--- config.mk ---
export PLATFORM = ihp-sg13g2
export DESIGN_NAME = binary_clock_ws2812
export DESIGN_NICKNAME = d
export VERILOG_FILES = /design/src/rtl/binary_clock_pkg.sv /design/src/rtl/ws2812_bit_tx.sv /design/src/rtl/binary_clock_ws2812.sv
export SDC_FILE = /design/constraint.sdc
export NUM_CORES = 1
export LEC_CHECK = 0
export BUFFER_PORTS_ARGS = -buffer_cell sg13g2_buf_2
export CAP_MARGIN = 20
export CORE_ASPECT_RATIO = 0.7
export CORE_MARGIN = 22
export CORE_UTILIZATION = 51
export DETAILED_ROUTE_END_ITERATION = 6
export PLACE_DENSITY = 0.79
export SYNTH_ARGS = -nofsm -noshare
export SYNTH_HDL_FRONTEND = slang
export SYNTH_HIERARCHICAL = 1
export SYNTH_SLANG_ARGS = --single-unit
--- constraint.sdc ---
create_clock -name clk -period 2.8 [get_ports clk]
set_clock_uncertainty 0.1 [all_clocks]
set_input_delay 0 -clock clk [delete_from_list [all_inputs] [get_ports clk]]
set_output_delay 0 -clock clk [all_outputs]
set_load 0.02 [all_outputs]
--- src/rtl/binary_clock_pkg.sv ---
// rtl/binary_clock_pkg.sv - shared widths, FSM encoding and ns-to-cycle helper for the WS2812 clock display
package binary_clock_pkg;

  localparam int COUNT_W = 14;
  localparam int GRB_W   = 24;

  typedef enum logic [2:0] {
    ST_IDLE,
    ST_LOAD,
    ST_HIGH,
    ST_LOW,
    ST_LATCH
  } state_e;

  // Round-to-nearest conversion; 64-bit math keeps CLK_HZ*ns from overflowing.
  function automatic int ns_to_cyc(input longint clk_hz, input longint ns);
    return int'((clk_hz * ns + 500_000_000) / 1_000_000_000);
  endfunction

endpackage

--- src/rtl/ws2812_bit_tx.sv ---
// rtl/ws2812_bit_tx.sv - one WS2812 bit period: high for T0H/T1H cycles, low for the rest of TBIT
module ws2812_bit_tx #(
  parameter int T0H_CYC  = 5,
  parameter int T1H_CYC  = 10,
  parameter int TBIT_CYC = 15
) (
  input  logic clk,
  input  logic reset,
  input  logic go,
  input  logic bit_val,
  output logic dout,
  output logic high_end,
  output logic pre_done,
  output logic bit_done
);

  localparam int CW = $clog2(TBIT_CYC);
  localparam logic [CW-1:0] LAST_CNT = CW'(TBIT_CYC - 1);
  localparam logic [CW-1:0] PRE_CNT  = CW'(TBIT_CYC - 2);
  localparam logic [CW-1:0] H0_CNT   = CW'(T0H_CYC);
  localparam logic [CW-1:0] H1_CNT   = CW'(T1H_CYC);

  logic          active_q, active_d;
  logic          hi_q, hi_d;
  logic          dout_q, dout_d;
  logic [CW-1:0] cnt_q, cnt_d;
  logic [CW-1:0] cnt_nxt;
  logic [CW-1:0] high_cnt;

  assign high_cnt = hi_q ? H1_CNT : H0_CNT;
  assign cnt_nxt  = cnt_q + 1'b1;

  always_comb begin
    active_d = active_q;
    hi_d     = hi_q;
    dout_d   = dout_q;
    cnt_d    = cnt_q;
    // A go in the last cycle of a bit restarts seamlessly, so bits abut with no gap.
    if (go) begin
      active_d = 1'b1;
      hi_d     = bit_val;
      cnt_d    = '0;
      dout_d   = 1'b1;
    end else if (active_q) begin
      if (cnt_q == LAST_CNT) begin
        active_d = 1'b0;
        dout_d   = 1'b0;
        cnt_d    = '0;
      end else begin
        cnt_d  = cnt_nxt;
        dout_d = (cnt_nxt < high_cnt);
      end
    end
  end

  always_ff @(posedge clk) begin
    if (reset) begin
      active_q <= 1'b0;
      hi_q     <= 1'b0;
      dout_q   <= 1'b0;
      cnt_q    <= '0;
    end else begin
      active_q <= active_d;
      hi_q     <= hi_d;
      dout_q   <= dout_d;
      cnt_q    <= cnt_d;
    end
  end

  assign dout     = dout_q;
  assign high_end = active_q && (cnt_q == high_cnt - 1'b1);
  assign pre_done = active_q && (cnt_q == PRE_CNT);
  assign bit_done = active_q && (cnt_q == LAST_CNT);

endmodule

--- src/rtl/binary_clock_ws2812.sv ---
// rtl/binary_clock_ws2812.sv - snapshots the packed time word and streams it as 16 GRB pixels to a WS2812 matrix
module binary_clock_ws2812
  import binary_clock_pkg::*;
#(
  parameter int CLK_HZ     = 12_000_000,
  parameter int T0H_NS     = 400,
  parameter int T1H_NS     = 800,
  parameter int TBIT_NS    = 1250,
  parameter int TLATCH_US  = 80,
  parameter int NUM_PIXELS = 16
) (
  input  logic               clk,
  input  logic               reset,
  input  logic               refresh,
  input  logic [COUNT_W-1:0] count,
  input  logic [GRB_W-1:0]   on_grb,
  input  logic [GRB_W-1:0]   off_grb,
  output logic               dout,
  output logic               busy,
  output logic               done
);

  localparam int T0H_CYC   = ns_to_cyc(CLK_HZ, T0H_NS);
  localparam int T1H_CYC   = ns_to_cyc(CLK_HZ, T1H_NS);
  localparam int TBIT_CYC  = ns_to_cyc(CLK_HZ, TBIT_NS);
  localparam int LATCH_CYC = int'(longint'(CLK_HZ) * longint'(TLATCH_US) / 1_000_000);
  localparam int PW        = $clog2(NUM_PIXELS);
  localparam int LW        = $clog2(LATCH_CYC);
  localparam int BW        = $clog2(GRB_W);

  localparam logic [PW-1:0] LAST_PIX   = PW'(NUM_PIXELS - 1);
  localparam logic [LW-1:0] LATCH_PRE  = LW'(LATCH_CYC - 2);
  localparam logic [LW-1:0] LATCH_LAST = LW'(LATCH_CYC - 1);
  localparam logic [BW-1:0] MSB_IDX    = BW'(GRB_W - 1);

  state_e             state_q, state_d;
  logic [COUNT_W-1:0] count_sh_q, count_sh_d;
  logic [GRB_W-1:0]   on_sh_q, on_sh_d;
  logic [GRB_W-1:0]   off_sh_q, off_sh_d;
  logic [GRB_W-1:0]   shift_q, shift_d;
  logic [BW-1:0]      bit_idx_q, bit_idx_d;
  logic [PW-1:0]      pixel_q, pixel_d;
  logic [LW-1:0]      latch_cnt_q, latch_cnt_d;
  logic               busy_q, busy_d;
  logic               done_q, done_d;

  logic                  go;
  logic                  bit_val;
  logic                  high_end;
  logic                  pre_done;
  logic                  bit_done;
  logic [NUM_PIXELS-1:0] pix_bits;
  logic [GRB_W-1:0]      load_colour;

  // Pixels above the count width see zero-extended bits and so always render off.
  assign pix_bits    = NUM_PIXELS'(count_sh_q);
  assign load_colour = pix_bits[pixel_q] ? on_sh_q : off_sh_q;

  always_comb begin
    state_d     = state_q;
    count_sh_d  = count_sh_q;
    on_sh_d     = on_sh_q;
    off_sh_d    = off_sh_q;
    shift_d     = shift_q;
    bit_idx_d   = bit_idx_q;
    pixel_d     = pixel_q;
    latch_cnt_d = latch_cnt_q;
    busy_d      = busy_q;
    done_d      = 1'b0;
    go          = 1'b0;
    bit_val     = shift_q[GRB_W-2];
    case (state_q)
      ST_IDLE: begin
        if (refresh) begin
          count_sh_d = count;
          on_sh_d    = on_grb;
          off_sh_d   = off_grb;
          pixel_d    = '0;
          busy_d     = 1'b1;
          state_d    = ST_LOAD;
        end
      end
      ST_LOAD: begin
        go        = 1'b1;
        bit_val   = load_colour[GRB_W-1];
        shift_d   = load_colour;
        bit_idx_d = MSB_IDX;
        state_d   = ST_HIGH;
      end
      ST_HIGH: begin
        if (high_end) begin
          state_d = ST_LOW;
        end
      end
      ST_LOW: begin
        // LOAD steals the final low cycle of a pixel's last bit so pixels abut.
        if (bit_idx_q == '0) begin
          if (pixel_q == LAST_PIX) begin
            if (bit_done) begin
              latch_cnt_d = '0;
              state_d     = ST_LATCH;
            end
          end else if (pre_done) begin
            pixel_d = pixel_q + 1'b1;
            state_d = ST_LOAD;
          end
        end else if (bit_done) begin
          go        = 1'b1;
          shift_d   = shift_q << 1;
          bit_idx_d = bit_idx_q - 1'b1;
          state_d   = ST_HIGH;
        end
      end
      ST_LATCH: begin
        latch_cnt_d = latch_cnt_q + 1'b1;
        if (latch_cnt_q == LATCH_PRE) begin
          done_d = 1'b1;
          busy_d = 1'b0;
        end
        if (latch_cnt_q == LATCH_LAST) begin
          latch_cnt_d = '0;
          state_d     = ST_IDLE;
        end
      end
      default: state_d = ST_IDLE;
    endcase
  end

  always_ff @(posedge clk) begin
    if (reset) begin
      state_q     <= ST_IDLE;
      count_sh_q  <= '0;
      on_sh_q     <= '0;
      off_sh_q    <= '0;
      shift_q     <= '0;
      bit_idx_q   <= '0;
      pixel_q     <= '0;
      latch_cnt_q <= '0;
      busy_q      <= 1'b0;
      done_q      <= 1'b0;
    end else begin
      state_q     <= state_d;
      count_sh_q  <= count_sh_d;
      on_sh_q     <= on_sh_d;
      off_sh_q    <= off_sh_d;
      shift_q     <= shift_d;
      bit_idx_q   <= bit_idx_d;
      pixel_q     <= pixel_d;
      latch_cnt_q <= latch_cnt_d;
      busy_q      <= busy_d;
      done_q      <= done_d;
    end
  end

  ws2812_bit_tx #(
    .T0H_CYC  (T0H_CYC),
    .T1H_CYC  (T1H_CYC),
    .TBIT_CYC (TBIT_CYC)
  ) u_bit_tx (
    .clk      (clk),
    .reset    (reset),
    .go       (go),
    .bit_val  (bit_val),
    .dout     (dout),
    .high_end (high_end),
    .pre_done (pre_done),
    .bit_done (bit_done)
  );

  assign busy = busy_q;
  assign done = done_q;

endmodule
==> metrics, run 1 <==
Antenna Cells 0; post-CTS setup buffers 0; post-synthesis mux area share 0.0895; Via-to-Cell Ratio 5.64; # Taps 0; Area Overhead vs Synth 36.7%; Crit path arrival time 2250 ps; register area share after synthesis 0.507; Pleak 507 nW; die height 168 um; CTS Buf Count 49; top cell type's share of synthesized area 0.507; Slew Viols, Final 0; Max Buffers Root-to-Sink 3; Initial Util 0.525; largest net degree at the start of global routing 17; Root Buffer buf_8; CTS tree done; normalized max-slew margin 0.749; CP endpoint kind flop; vias in the first global route 5,899; Metal4 wire len 838 um; htree depth 5; Routed Antenna Nets 0; die area 0.0372 sq mm; largest family of logic cells by synthesized area simple AND/OR/NAND/NOR gates; worst-path fanout max 8; vias 5,621; cell family with most CP delay buffers and inverters; power per cell area 334 mW/mm^2; total of max-cap violations 0; Hold Vio Cnt, Final 0; Clock power frac 0.465; Min Clock Period, post-route 2110 ps; cell count after synthesis 679; Top Layer Used Metal4; I/O Buffers 67; RePlAce Congestion 0.513; Slowest-stage cell, CP nand3_1; fill cell count 883; max-fanout violation count 1; RSZ-0062 raised after global routing no; Area contributors post-synth dfrbpq_1, nand2_1, mux2_1; Hold WC Path Type input pin to flop; post-route cell area 0.0153 sq mm; Pre-Repair DR Iteration Count 4; Mapped Area 0.0112 sq mm; Max Fclk 474 MHz; Seq pwr share 0.465; measured slew at the worst slew-check pin 629 ps; first-pass GRT wire length 37,600 um; Residual DRC 0; startpoint types flop; Rows 32; GR Overflow Total 0; Synth Area per Inst 16.5 sq um; Critical Path, Cell by Cell nor2_1 -> nand3_1 -> buf_2 -> buf_1 -> buf_1 -> nand2_1 -> a21oi_1 -> dlygate4sd3_1; clock sinks 116; power share of the combinational group 0.070; setup TNS 0 ps; Buf/Inv on CP 4; post-cts sizing count 0; Yosys reg bits 116; drt total wl 23,000 um; initial antenna violation count 0; setup violators final 0; Synth area leader dfrbpq_1; Metal3 Wirelength 9410 um; Final HPWL DP 16,100 um; P_int 4.23 mW; Post-CTS Hold Buffers 74; P_sw 0.886 mW; Post-DP Area 0.0125 sq mm; io pins 68; simple-gate area share of the yosys netlist 0.213; Compound-Gate Fraction of Synth Area 0.130; Critical Path Max Stage Delay 410 ps; failing checks max-fanout violations; chip width 221 um; fin crit share 0.754; switching portion of total power 0.173; final std cells w/o fill 996; Core Box Area 0.0214 sq mm; Tot GR Track Use 0.0857; dpl cells 861; Routed Metal2 length 12,800 um; Peak VDD IR 8.50 mV; Reg clk slew, reported paths 20 ps; DR iter-0 viols 263; Yosys warnings 4; Worst EP required 2940 ps; cell repeated most along the worst path buf_1; status finished, violations left; wire per inst 23.1 um; Final nets 1,051; fraction of layout cells with a size suffix above 1 0.122; XOR/XNOR Fraction of Synth Area 0.00259; total power 5.12 mW; Synth cell types 34; crit path kind flop to flop; Skew-Pair Late Insertion Delay 370 ps
final timing paths:
path | from | to | slack [ps] | cells after the start
max | state_q[0]$_SDFFE_PP0P_ | off_sh_q[2]$_SDFFE_PP0P_ | 690 | 8
min reg2reg | on_sh_q[6]$_SDFFE_PP0P_ | on_sh_q[6]$_SDFFE_PP0P_ | 200 | 2
min | on_grb[14] | on_sh_q[14]$_SDFFE_PP0P_ | 90 | 4
max reg2reg | state_q[0]$_SDFFE_PP0P_ | off_sh_q[2]$_SDFFE_PP0P_ | 690 | 8
area by class of cell:
class / count / area (sq um) / share of cell area
flip-flops and latches: 116 / 5680 / 0.371
multi-input cells: 482 / 4870 / 0.318
repair buffers: 198 / 2230 / 0.146
clock buffers: 49 / 1500 / 0.0981
tie cells: 116 / 842 / 0.0549
inverters: 23 / 127 / 0.00829
clock inverters: 12 / 65.3 / 0.00426
power groups by stage:
stage / clock (mW) / sequential, mW / combinational [mW]
floorplan: 0 / 2.38 / 0.203
global placement: 0 / 2.39 / 0.269
detailed placement: 0 / 2.40 / 0.280
CTS: 2.39 / 2.38 / 0.349
global route: 2.47 / 2.38 / 0.394
finish: 2.38 / 2.38 / 0.359
logic make-up after synthesis:
family / after synthesis
simple gates: 286
compound gates: 142
flops: 116
buf+inv: 79
mux: 52
xor+xnor: 2
other cells: 2
metrics by stage:
step,utilization,setup WS (ps),hold WS [ps]
3_5_place_dp,0.587,802,76.2
2_1_floorplan,-,1300,-47.3
6_report,0.717,690,85.2
5_1_grt,0.717,567,82.8
4_1_cts,0.717,721,65.0
3_3_place_gp,0.587,902,72.5
cell usage in the layout (no fill, tap or decap), drive strengths merged:
cell type / instances
a221oi: 9
dlygate4sd3: 74
nand4: 8
tiehi: 116
a21oi: 89
inv: 35
nand3b: 3
buf: 173
nand3: 12
or2: 5
nor2b: 52
mux2: 49
nor2: 16
nor3: 13
and4: 3
a21o: 28
and2: 10
xnor2: 2
mux4: 3
or4: 2
and3: 1
dfrbpq: 116
nand2: 144
o21ai: 12
nand2b: 10
a22oi: 4
nor4: 7
state kept, by name (all words and copies together), names as in the netlist, 3 cells and up:
register        flops
bit_idx_q           5
count_sh_q         14
latch_cnt_q        10
off_sh_q           24
on_sh_q            24
pixel_q             4
shift_q            23
state_q             3
u_bit_tx/cnt_q      4
routing by layer:
layer / global-route usage / vias to the layer above
Metal5: 0 / -
Metal4: 0.00203 / 0
Metal3: 0.126 / 151
Metal2: 0.227 / 2565
Metal1: - / 2905
worst reg2reg max path: cells and delay by family (launching register included):
| kind | cells | stage delay [ps] |
|---|---|---|
| flip-flops | 1 | 220 |
| AND/OR/NAND/NOR | 3 | 650 |
| buffers and inverters | 4 | 950 |
| AO/OA/AOI/OAI | 1 | 60 |
cell usage after synthesis:
| cell type | instances |
|---|---|
| and3_1 | 1 |
| inv_1 | 22 |
| buf_8 | 3 |
| and2_1 | 10 |
| nand2_1 | 143 |
| buf_2 | 6 |
| nor2b_1 | 52 |
| xnor2_1 | 2 |
| a221oi_1 | 9 |
| nor4_2 | 1 |
| or2_1 | 5 |
| dfrbpq_1 | 116 |
| tiehi | 2 |
| mux2_1 | 49 |
| buf_1 | 41 |
| nor4_1 | 6 |
| inv_2 | 1 |
| or4_2 | 1 |
| buf_4 | 6 |
| a21oi_2 | 1 |
| a22oi_1 | 4 |
| nand4_1 | 8 |
| nand3b_1 | 3 |
| nor2_1 | 16 |
| and4_1 | 3 |
| o21ai_1 | 12 |
| nand3_1 | 12 |
| nor3_1 | 13 |
| a21oi_1 | 88 |
| nand2_2 | 1 |
| or4_1 | 1 |
| a21o_1 | 28 |
| mux4_1 | 3 |
| nand2b_1 | 10 |
(Power assumes the default switching activity.)
==> inputs of run 2 (changes only) <==
--- a/config.mk
+++ b/config.mk
@@ -5,13 +5,14 @@
 export SDC_FILE = /design/constraint.sdc
 export NUM_CORES = 1
 export LEC_CHECK = 0
+export ABC_AREA = 1
 export BUFFER_PORTS_ARGS = -buffer_cell sg13g2_buf_2
 export CAP_MARGIN = 20
 export CORE_ASPECT_RATIO = 0.7
 export CORE_MARGIN = 22
 export CORE_UTILIZATION = 51
 export DETAILED_ROUTE_END_ITERATION = 6
-export PLACE_DENSITY = 0.79
+export PLACE_DENSITY = 0.8
 export SYNTH_ARGS = -nofsm -noshare
 export SYNTH_HDL_FRONTEND = slang
 export SYNTH_HIERARCHICAL = 1
==> constraint.sdc (replaced) <==
create_clock -name clk -period 2.1 [get_ports clk]
set_clock_uncertainty 0.1 [all_clocks]
set_input_delay 0 -clock clk [delete_from_list [all_inputs] [get_ports clk]]
set_output_delay 0 -clock clk [all_outputs]
set_load 0.02 [all_outputs]
==> run 2 against run 1 <==
Effect of this change:
- the flow still finishes with violations (max-fanout violations)
- design area fell by 2.9%
- die area down 3.0%
- clock-buffer cell count unchanged
- sequential share of layout area is 1.1 points higher
- global-route usage hardly changed
- final cell count grew 5.0%
- synthesized cell count rose by 6.5%
- critical path depth rose by 3
==> metrics, run 2 <==
status finished, violations left (unchanged); failing checks max-fanout violations (unchanged); initial antenna violation count 0 (unchanged); Synth cell types 27 (was 34); drt total wl 22,900 um (was 23,000 um); Core Box Area 0.0203 sq mm (was 0.0214 sq mm); Peak VDD IR 6.16 mV (was 8.50 mV); cell count after synthesis 723 (was 679); final worst slack 404 ps (was 690 ps); Via-to-Cell Ratio 5.41 (was 5.64); max-fanout violation count 1 (unchanged); Crit path arrival time 1830 ps (was 2250 ps); Tot GR Track Use 0.0862 (was 0.0857); Post-synth top cells a21oi_1, dfrbpq_1, inv_1 (was nand2_1, dfrbpq_1, a21oi_1); Hold Slack 118 ps (was 85.2 ps); Pleak 452 nW (was 507 nW); clock sinks 116 (unchanged); Yosys warnings 4 (unchanged); total of max-cap violations 0 (unchanged); most frequent cells in the layout a21oi_1, dfrbpq_1, tiehi, inv_1, o21ai_1 (was nand2_1, dfrbpq_1, tiehi, a21oi_1, dlygate4sd3_1); wire per inst 21.9 um (was 23.1 um); RSZ-0062 raised after global routing no (unchanged); Yosys reg bits 116 (unchanged); GR Overflow Total 0 (unchanged); most common cell after layout, fill and taps aside a21oi_1 (was nand2_1); startpoint types flop (unchanged); chip width 218 um (was 221 um); Min Clock Period, post-route 1700 ps (was 2110 ps); Initial Util 0.531 (was 0.525); most common cell in the netlist a21oi_1 (was nand2_1); power per cell area 580 mW/mm^2 (was 334 mW/mm^2); die height 166 um (was 168 um); post-CTS setup buffers 0 (unchanged); Antenna Cells 0 (unchanged); Final HPWL DP 15,300 um (was 16,100 um); Skew-Pair Late Insertion Delay 370 ps (about the same); dpl cells 920 (was 861); fraction of layout cells with a size suffix above 1 0.155 (was 0.122); vias 5,657 (was 5,621); Finished Core Util 0.733 (was 0.717); Root Buffer buf_8 (unchanged); normalized max-slew margin 0.848 (was 0.749); largest net degree at the start of global routing 17 (unchanged); # Taps 0 (unchanged); Area contributors post-synth dfrbpq_1, a21oi_1, o21ai_1 (was dfrbpq_1, nand2_1, mux2_1); Synth Area per Inst 14.9 sq um (was 16.5 sq um); first-pass GRT wire length 36,900 um (was 37,600 um); final std cells w/o fill 1,046 (was 996); Post-DP Area 0.0122 sq mm (was 0.0125 sq mm); RePlAce Congestion 0.521 (was 0.513); hold path cells 4 (unchanged); fin crit share 0.808 (was 0.754); htree depth 5 (unchanged); Synth area leader dfrbpq_1 (unchanged); vias in the first global route 5,887 (was 5,899); CTS tree done (unchanged); worst-path fanout max 8 (unchanged); CP endpoint kind flop (unchanged); top cell type's share of synthesized area 0.527 (was 0.507); worst-case reg-to-reg path depth 11 (was 8); Area Overhead vs Synth 38.0% (was 36.7%); die area 0.0361 sq mm (was 0.0372 sq mm); Mapped Area 0.0108 sq mm (was 0.0112 sq mm); Hold Vio Cnt, Final 0 (unchanged); Residual DRC 0 (unchanged); setup TNS 0 ps (unchanged); Rows 31 (was 32); top flop regs off_sh_q: 24 flops, on_sh_q: 24 flops, shift_q: 23 flops (unchanged); Reg clk slew, reported paths 20 ps (about the same); I/O Buffers 67 (unchanged); Pre-Repair DR Iteration Count 4 (unchanged); CTS Buf Count 49 (unchanged); Most used DFF post-synth dfrbpq_1 (unchanged); setup violators final 0 (unchanged); io pins 68 (unchanged); Worst EP required 2230 ps (was 2940 ps); Setup WS pre-CTS 477 ps (was 802 ps); Max Buffers Root-to-Sink 3 (unchanged); total power 8.63 mW (was 5.12 mW); DR iter-0 viols 268 (was 263); Max Fclk 590 MHz (was 474 MHz); Hold WC Path Type input pin to flop (unchanged); post-route cell area 0.0149 sq mm (was 0.0153 sq mm); Routed Antenna Nets 0 (unchanged); register area share after synthesis 0.527 (was 0.507); crit path kind flop to flop (unchanged); measured slew at the worst slew-check pin 381 ps (was 629 ps); Final nets 1,101 (was 1,051); Slew Viols, Final 0 (unchanged)
## run 2: cell count changes after synthesis, moves of 42 or more
cell,change
nand2_1,-73
inv_1,+66
o21ai_1,+62
mux2_1,-49
a21oi_1,+44
nand3_1,+42
## run 2: final cells by class
type | instances | area (sq um)
Timing Repair Buffer | 189 | 2090
Inverter | 97 | 552
Clock inverter | 12 | 65.3
Sequential cell | 116 | 5680
Multi-Input combinational cell | 467 | 4150
Tie cell | 116 | 842
Fill cell | 900 | 5430
Clock buffer | 49 | 1500
## run 2: critical path, stage by stage, from the launching register on
cell,delay (ps)
dfrbpq_1,270
nand2_2,130
nor2_2,140
nand2_1,70
nand2_1,50
nor2_1,40
nand2_2,60
buf_1,180
buf_1,220
nand3_1,140
nand3_1,80
a21oi_1,70
## run 2: metal layers
metal	vias to the layer above	GRT usage	wire, um
Metal5	-	0	14
Metal4	2	0.00303	814
Metal3	131	0.136	9920
Metal2	2541	0.215	12100
Metal1	2983	-	-
## run 2: logic make-up (layout without fill, tap and decap cells)
logic type,after synthesis,count (layout),synth area share
XOR/XNOR,1,1,0.00135
flip-flops,116,116,0.527
AO/OA/AOI/OAI,210,210,0.178
AND/OR/NAND/NOR,256,256,0.205
buffers and inverters,138,347,0.0867
other,2,116,0.00135
## run 2: worst paths after layout
| path | startpoint | endpoint | slack, ps |
|---|---|---|---|
| setup reg to reg | pixel_q[0]$_SDFFE_PP0P_ | shift_q[12]$_SDFFE_PP0P_ | 400 |
| hold / removal | on_grb[0] | on_sh_q[0]$_SDFFE_PP0P_ | 120 |
| setup / recovery | pixel_q[0]$_SDFFE_PP0P_ | shift_q[12]$_SDFFE_PP0P_ | 400 |
| hold reg to reg | off_sh_q[6]$_SDFFE_PP0P_ | off_sh_q[6]$_SDFFE_PP0P_ | 190 |
## run 2: report_power, final
group          internal [mW]  total (mW)  switching, mW
clock network           2.27        3.17          0.897
logic                  0.580        1.64           1.06
registers               3.68        3.82          0.139
## run 2: repair_timing
item	in CTS	in global routing
gates resized for setup	0	0
setup endpoints to repair	0	0
endpoints found under the hold margin	72	1
hold buffers	64	1
==> inputs of run 3 (changes only) <==
--- a/config.mk
+++ b/config.mk
@@ -5,14 +5,14 @@
 export SDC_FILE = /design/constraint.sdc
 export NUM_CORES = 1
 export LEC_CHECK = 0
-export ABC_AREA = 1
+export ABC_AREA = 0
 export BUFFER_PORTS_ARGS = -buffer_cell sg13g2_buf_2
 export CAP_MARGIN = 20
 export CORE_ASPECT_RATIO = 0.7
 export CORE_MARGIN = 22
 export CORE_UTILIZATION = 51
 export DETAILED_ROUTE_END_ITERATION = 6
-export PLACE_DENSITY = 0.8
+export PLACE_DENSITY = 0.79
 export SYNTH_ARGS = -nofsm -noshare
 export SYNTH_HDL_FRONTEND = slang
 export SYNTH_HIERARCHICAL = 1
==> constraint.sdc (replaced) <==
create_clock -name clk -period 1.6 [get_ports clk]
set_clock_uncertainty 0.1 [all_clocks]
set_input_delay 0 -clock clk [delete_from_list [all_inputs] [get_ports clk]]
set_output_delay 0 -clock clk [all_outputs]
set_load 0.02 [all_outputs]
==> run 3 against run 2 <==
Effect of this change:
- the flow still finishes with violations (max-fanout violations)
- die area is 3.0% higher
- critical path depth is 4 lower
- core utilization is 0.54 points lower
- first-iteration DRC count is 52% higher
==> metrics, run 3 (synthesis results as in run 1) <==
worst-path fanout max 6 (was 8); initial antenna violation count 0 (unchanged); max-fanout violation count 1 (unchanged); CTS tree done (unchanged); Reg clk slew, reported paths 20 ps (about the same); total of max-cap violations 0 (unchanged); Via-to-Cell Ratio 5.65 (was 5.41); Routed Antenna Nets 0 (unchanged); Crit path arrival time 1690 ps (was 1830 ps); drt total wl 24,100 um (was 22,900 um); Pleak 492 nW (was 452 nW); Skew-Pair Late Insertion Delay 370 ps (about the same); top flop regs off_sh_q: 24 flops, on_sh_q: 24 flops, shift_q: 23 flops (unchanged); I/O Buffers 67 (unchanged); RePlAce Congestion 0.512 (was 0.521); Max Fclk 645 MHz (was 590 MHz); Rows 32 (was 31); normalized max-slew margin 0.870 (was 0.848); most frequent cells in the layout nand2_1, tiehi, dfrbpq_1, a21oi_1, buf_2 (was a21oi_1, dfrbpq_1, tiehi, inv_1, o21ai_1); CTS Buf Count 49 (unchanged); power per cell area 578 mW/mm^2 (was 580 mW/mm^2); CP endpoint kind flop (unchanged); Final HPWL DP 16,300 um (was 15,300 um); chip width 221 um (was 218 um); largest net degree at the start of global routing 17 (unchanged); Tot GR Track Use 0.0890 (was 0.0862); failing checks max-fanout violations (unchanged); vias in the first global route 5,862 (was 5,887); final std cells w/o fill 1,015 (was 1,046); wire per inst 23.8 um (was 21.9 um); die height 168 um (was 166 um); Residual DRC 0 (unchanged); crit path kind flop to flop (unchanged); io pins 68 (unchanged); Slew Viols, Final 0 (unchanged); Hold WC Path Type input pin to flop (unchanged); Core Box Area 0.0214 sq mm (was 0.0203 sq mm); Final nets 1,070 (was 1,101); DR iter-0 viols 408 (was 268); most common cell after layout, fill and taps aside nand2_1 (was a21oi_1); die area 0.0372 sq mm (was 0.0361 sq mm); GR Overflow Total 0 (unchanged); startpoint types flop (unchanged); fill cell count 903 (was 900); # Taps 0 (unchanged); fin crit share 0.969 (was 0.808); fraction of layout cells with a size suffix above 1 0.145 (was 0.155); Peak VDD IR 7.26 mV (was 6.16 mV); Max Buffers Root-to-Sink 3 (unchanged); Antenna Cells 0 (unchanged); Hold Vio Cnt, Final 0 (unchanged); measured slew at the worst slew-check pin 325 ps (was 381 ps); Pre-Repair DR Iteration Count 4 (unchanged); Area Overhead vs Synth 38.7% (was 38.0%); setup violators final 0 (unchanged); first-pass GRT wire length 38,500 um (was 36,900 um); dpl cells 879 (was 920); htree depth 5 (unchanged); Worst EP required 1740 ps (was 2230 ps); Min Clock Period, post-route 1550 ps (was 1700 ps); total power 8.99 mW (was 8.63 mW); clock sinks 116 (unchanged); status finished, violations left (unchanged); Initial Util 0.525 (was 0.531); Root Buffer buf_8 (unchanged); vias 5,734 (was 5,657)
[run 3: stage by stage]
stage	util	hold WS, ps	setup WS (ps)	cell area, sq um	setup TNS (ps)
floorplan	-	-47.3	104	12000	0
global placement	0.597	71.3	110	12800	0
detailed placement	0.597	75.9	23.0	12800	0
CTS	0.723	52.2	3.33	15400	0
global route	0.727	46.3	-51.3	15500	-51.3
finish	0.727	83.4	49.7	15500	0
[run 3: metal layers]
layer | wire length [um] | share of wire | vias up | GRT usage
Metal4 | 1150 | 0.048 | 2 | 0
Metal1 | - | - | 2945 | -
Metal2 | 13300 | 0.55 | 2582 | 0.239
Metal5 | 20 | 0.00083 | - | 0
Metal3 | 9630 | 0.40 | 205 | 0.129
[run 3: repair_timing]
item,in CTS,in global routing
gates resized for setup,0,7
setup buffers,0,7
hold buffers,68,0
endpoints found under the hold margin,76,0
endpoints found under the setup margin,0,37
[run 3: where the power goes]
group,switching [mW],total [mW],internal [mW]
Clock,1.18,4.16,2.98
Combinational,0.325,0.659,0.334
Sequential,0.0568,4.16,4.11
Total,1.56,8.99,7.42
[run 3: path summary, 6_finish.rpt]
kind / start / end / slack (ps) / depth (start not counted)
max: pixel_q[0]$_SDFFE_PP0P_ / latch_cnt_q[7]$_SDFFE_PP0P_ / 50 / 7
min: count[10] / count_sh_q[10]$_SDFFE_PP0P_ / 80 / 4
max reg2reg: pixel_q[0]$_SDFFE_PP0P_ / latch_cnt_q[7]$_SDFFE_PP0P_ / 50 / 7
min reg2reg: count_sh_q[5]$_SDFFE_PP0P_ / count_sh_q[5]$_SDFFE_PP0P_ / 200 / 2
[run 3: worst max-delay path, cell delays in order, from the launching register on]
cell	delay, ps
dfrbpq_1	230
buf_1	160
nand4_1	220
or2_1	200
a221oi_1	160
buf_2	140
nand3_1	110
a21oi_1	100
[run 3: cell type report]
| cell class | count | area (sq um) | area share |
|---|---|---|---|
| clock buffers | 49 | 1500 | 0.0968 |
| clock inverters | 12 | 65.3 | 0.00420 |
| inverters | 23 | 127 | 0.00817 |
| multi-input cells | 482 | 4910 | 0.316 |
| flip-flops and latches | 116 | 5680 | 0.366 |
| tie cells | 116 | 842 | 0.0542 |
| repair buffers | 217 | 2410 | 0.155 |
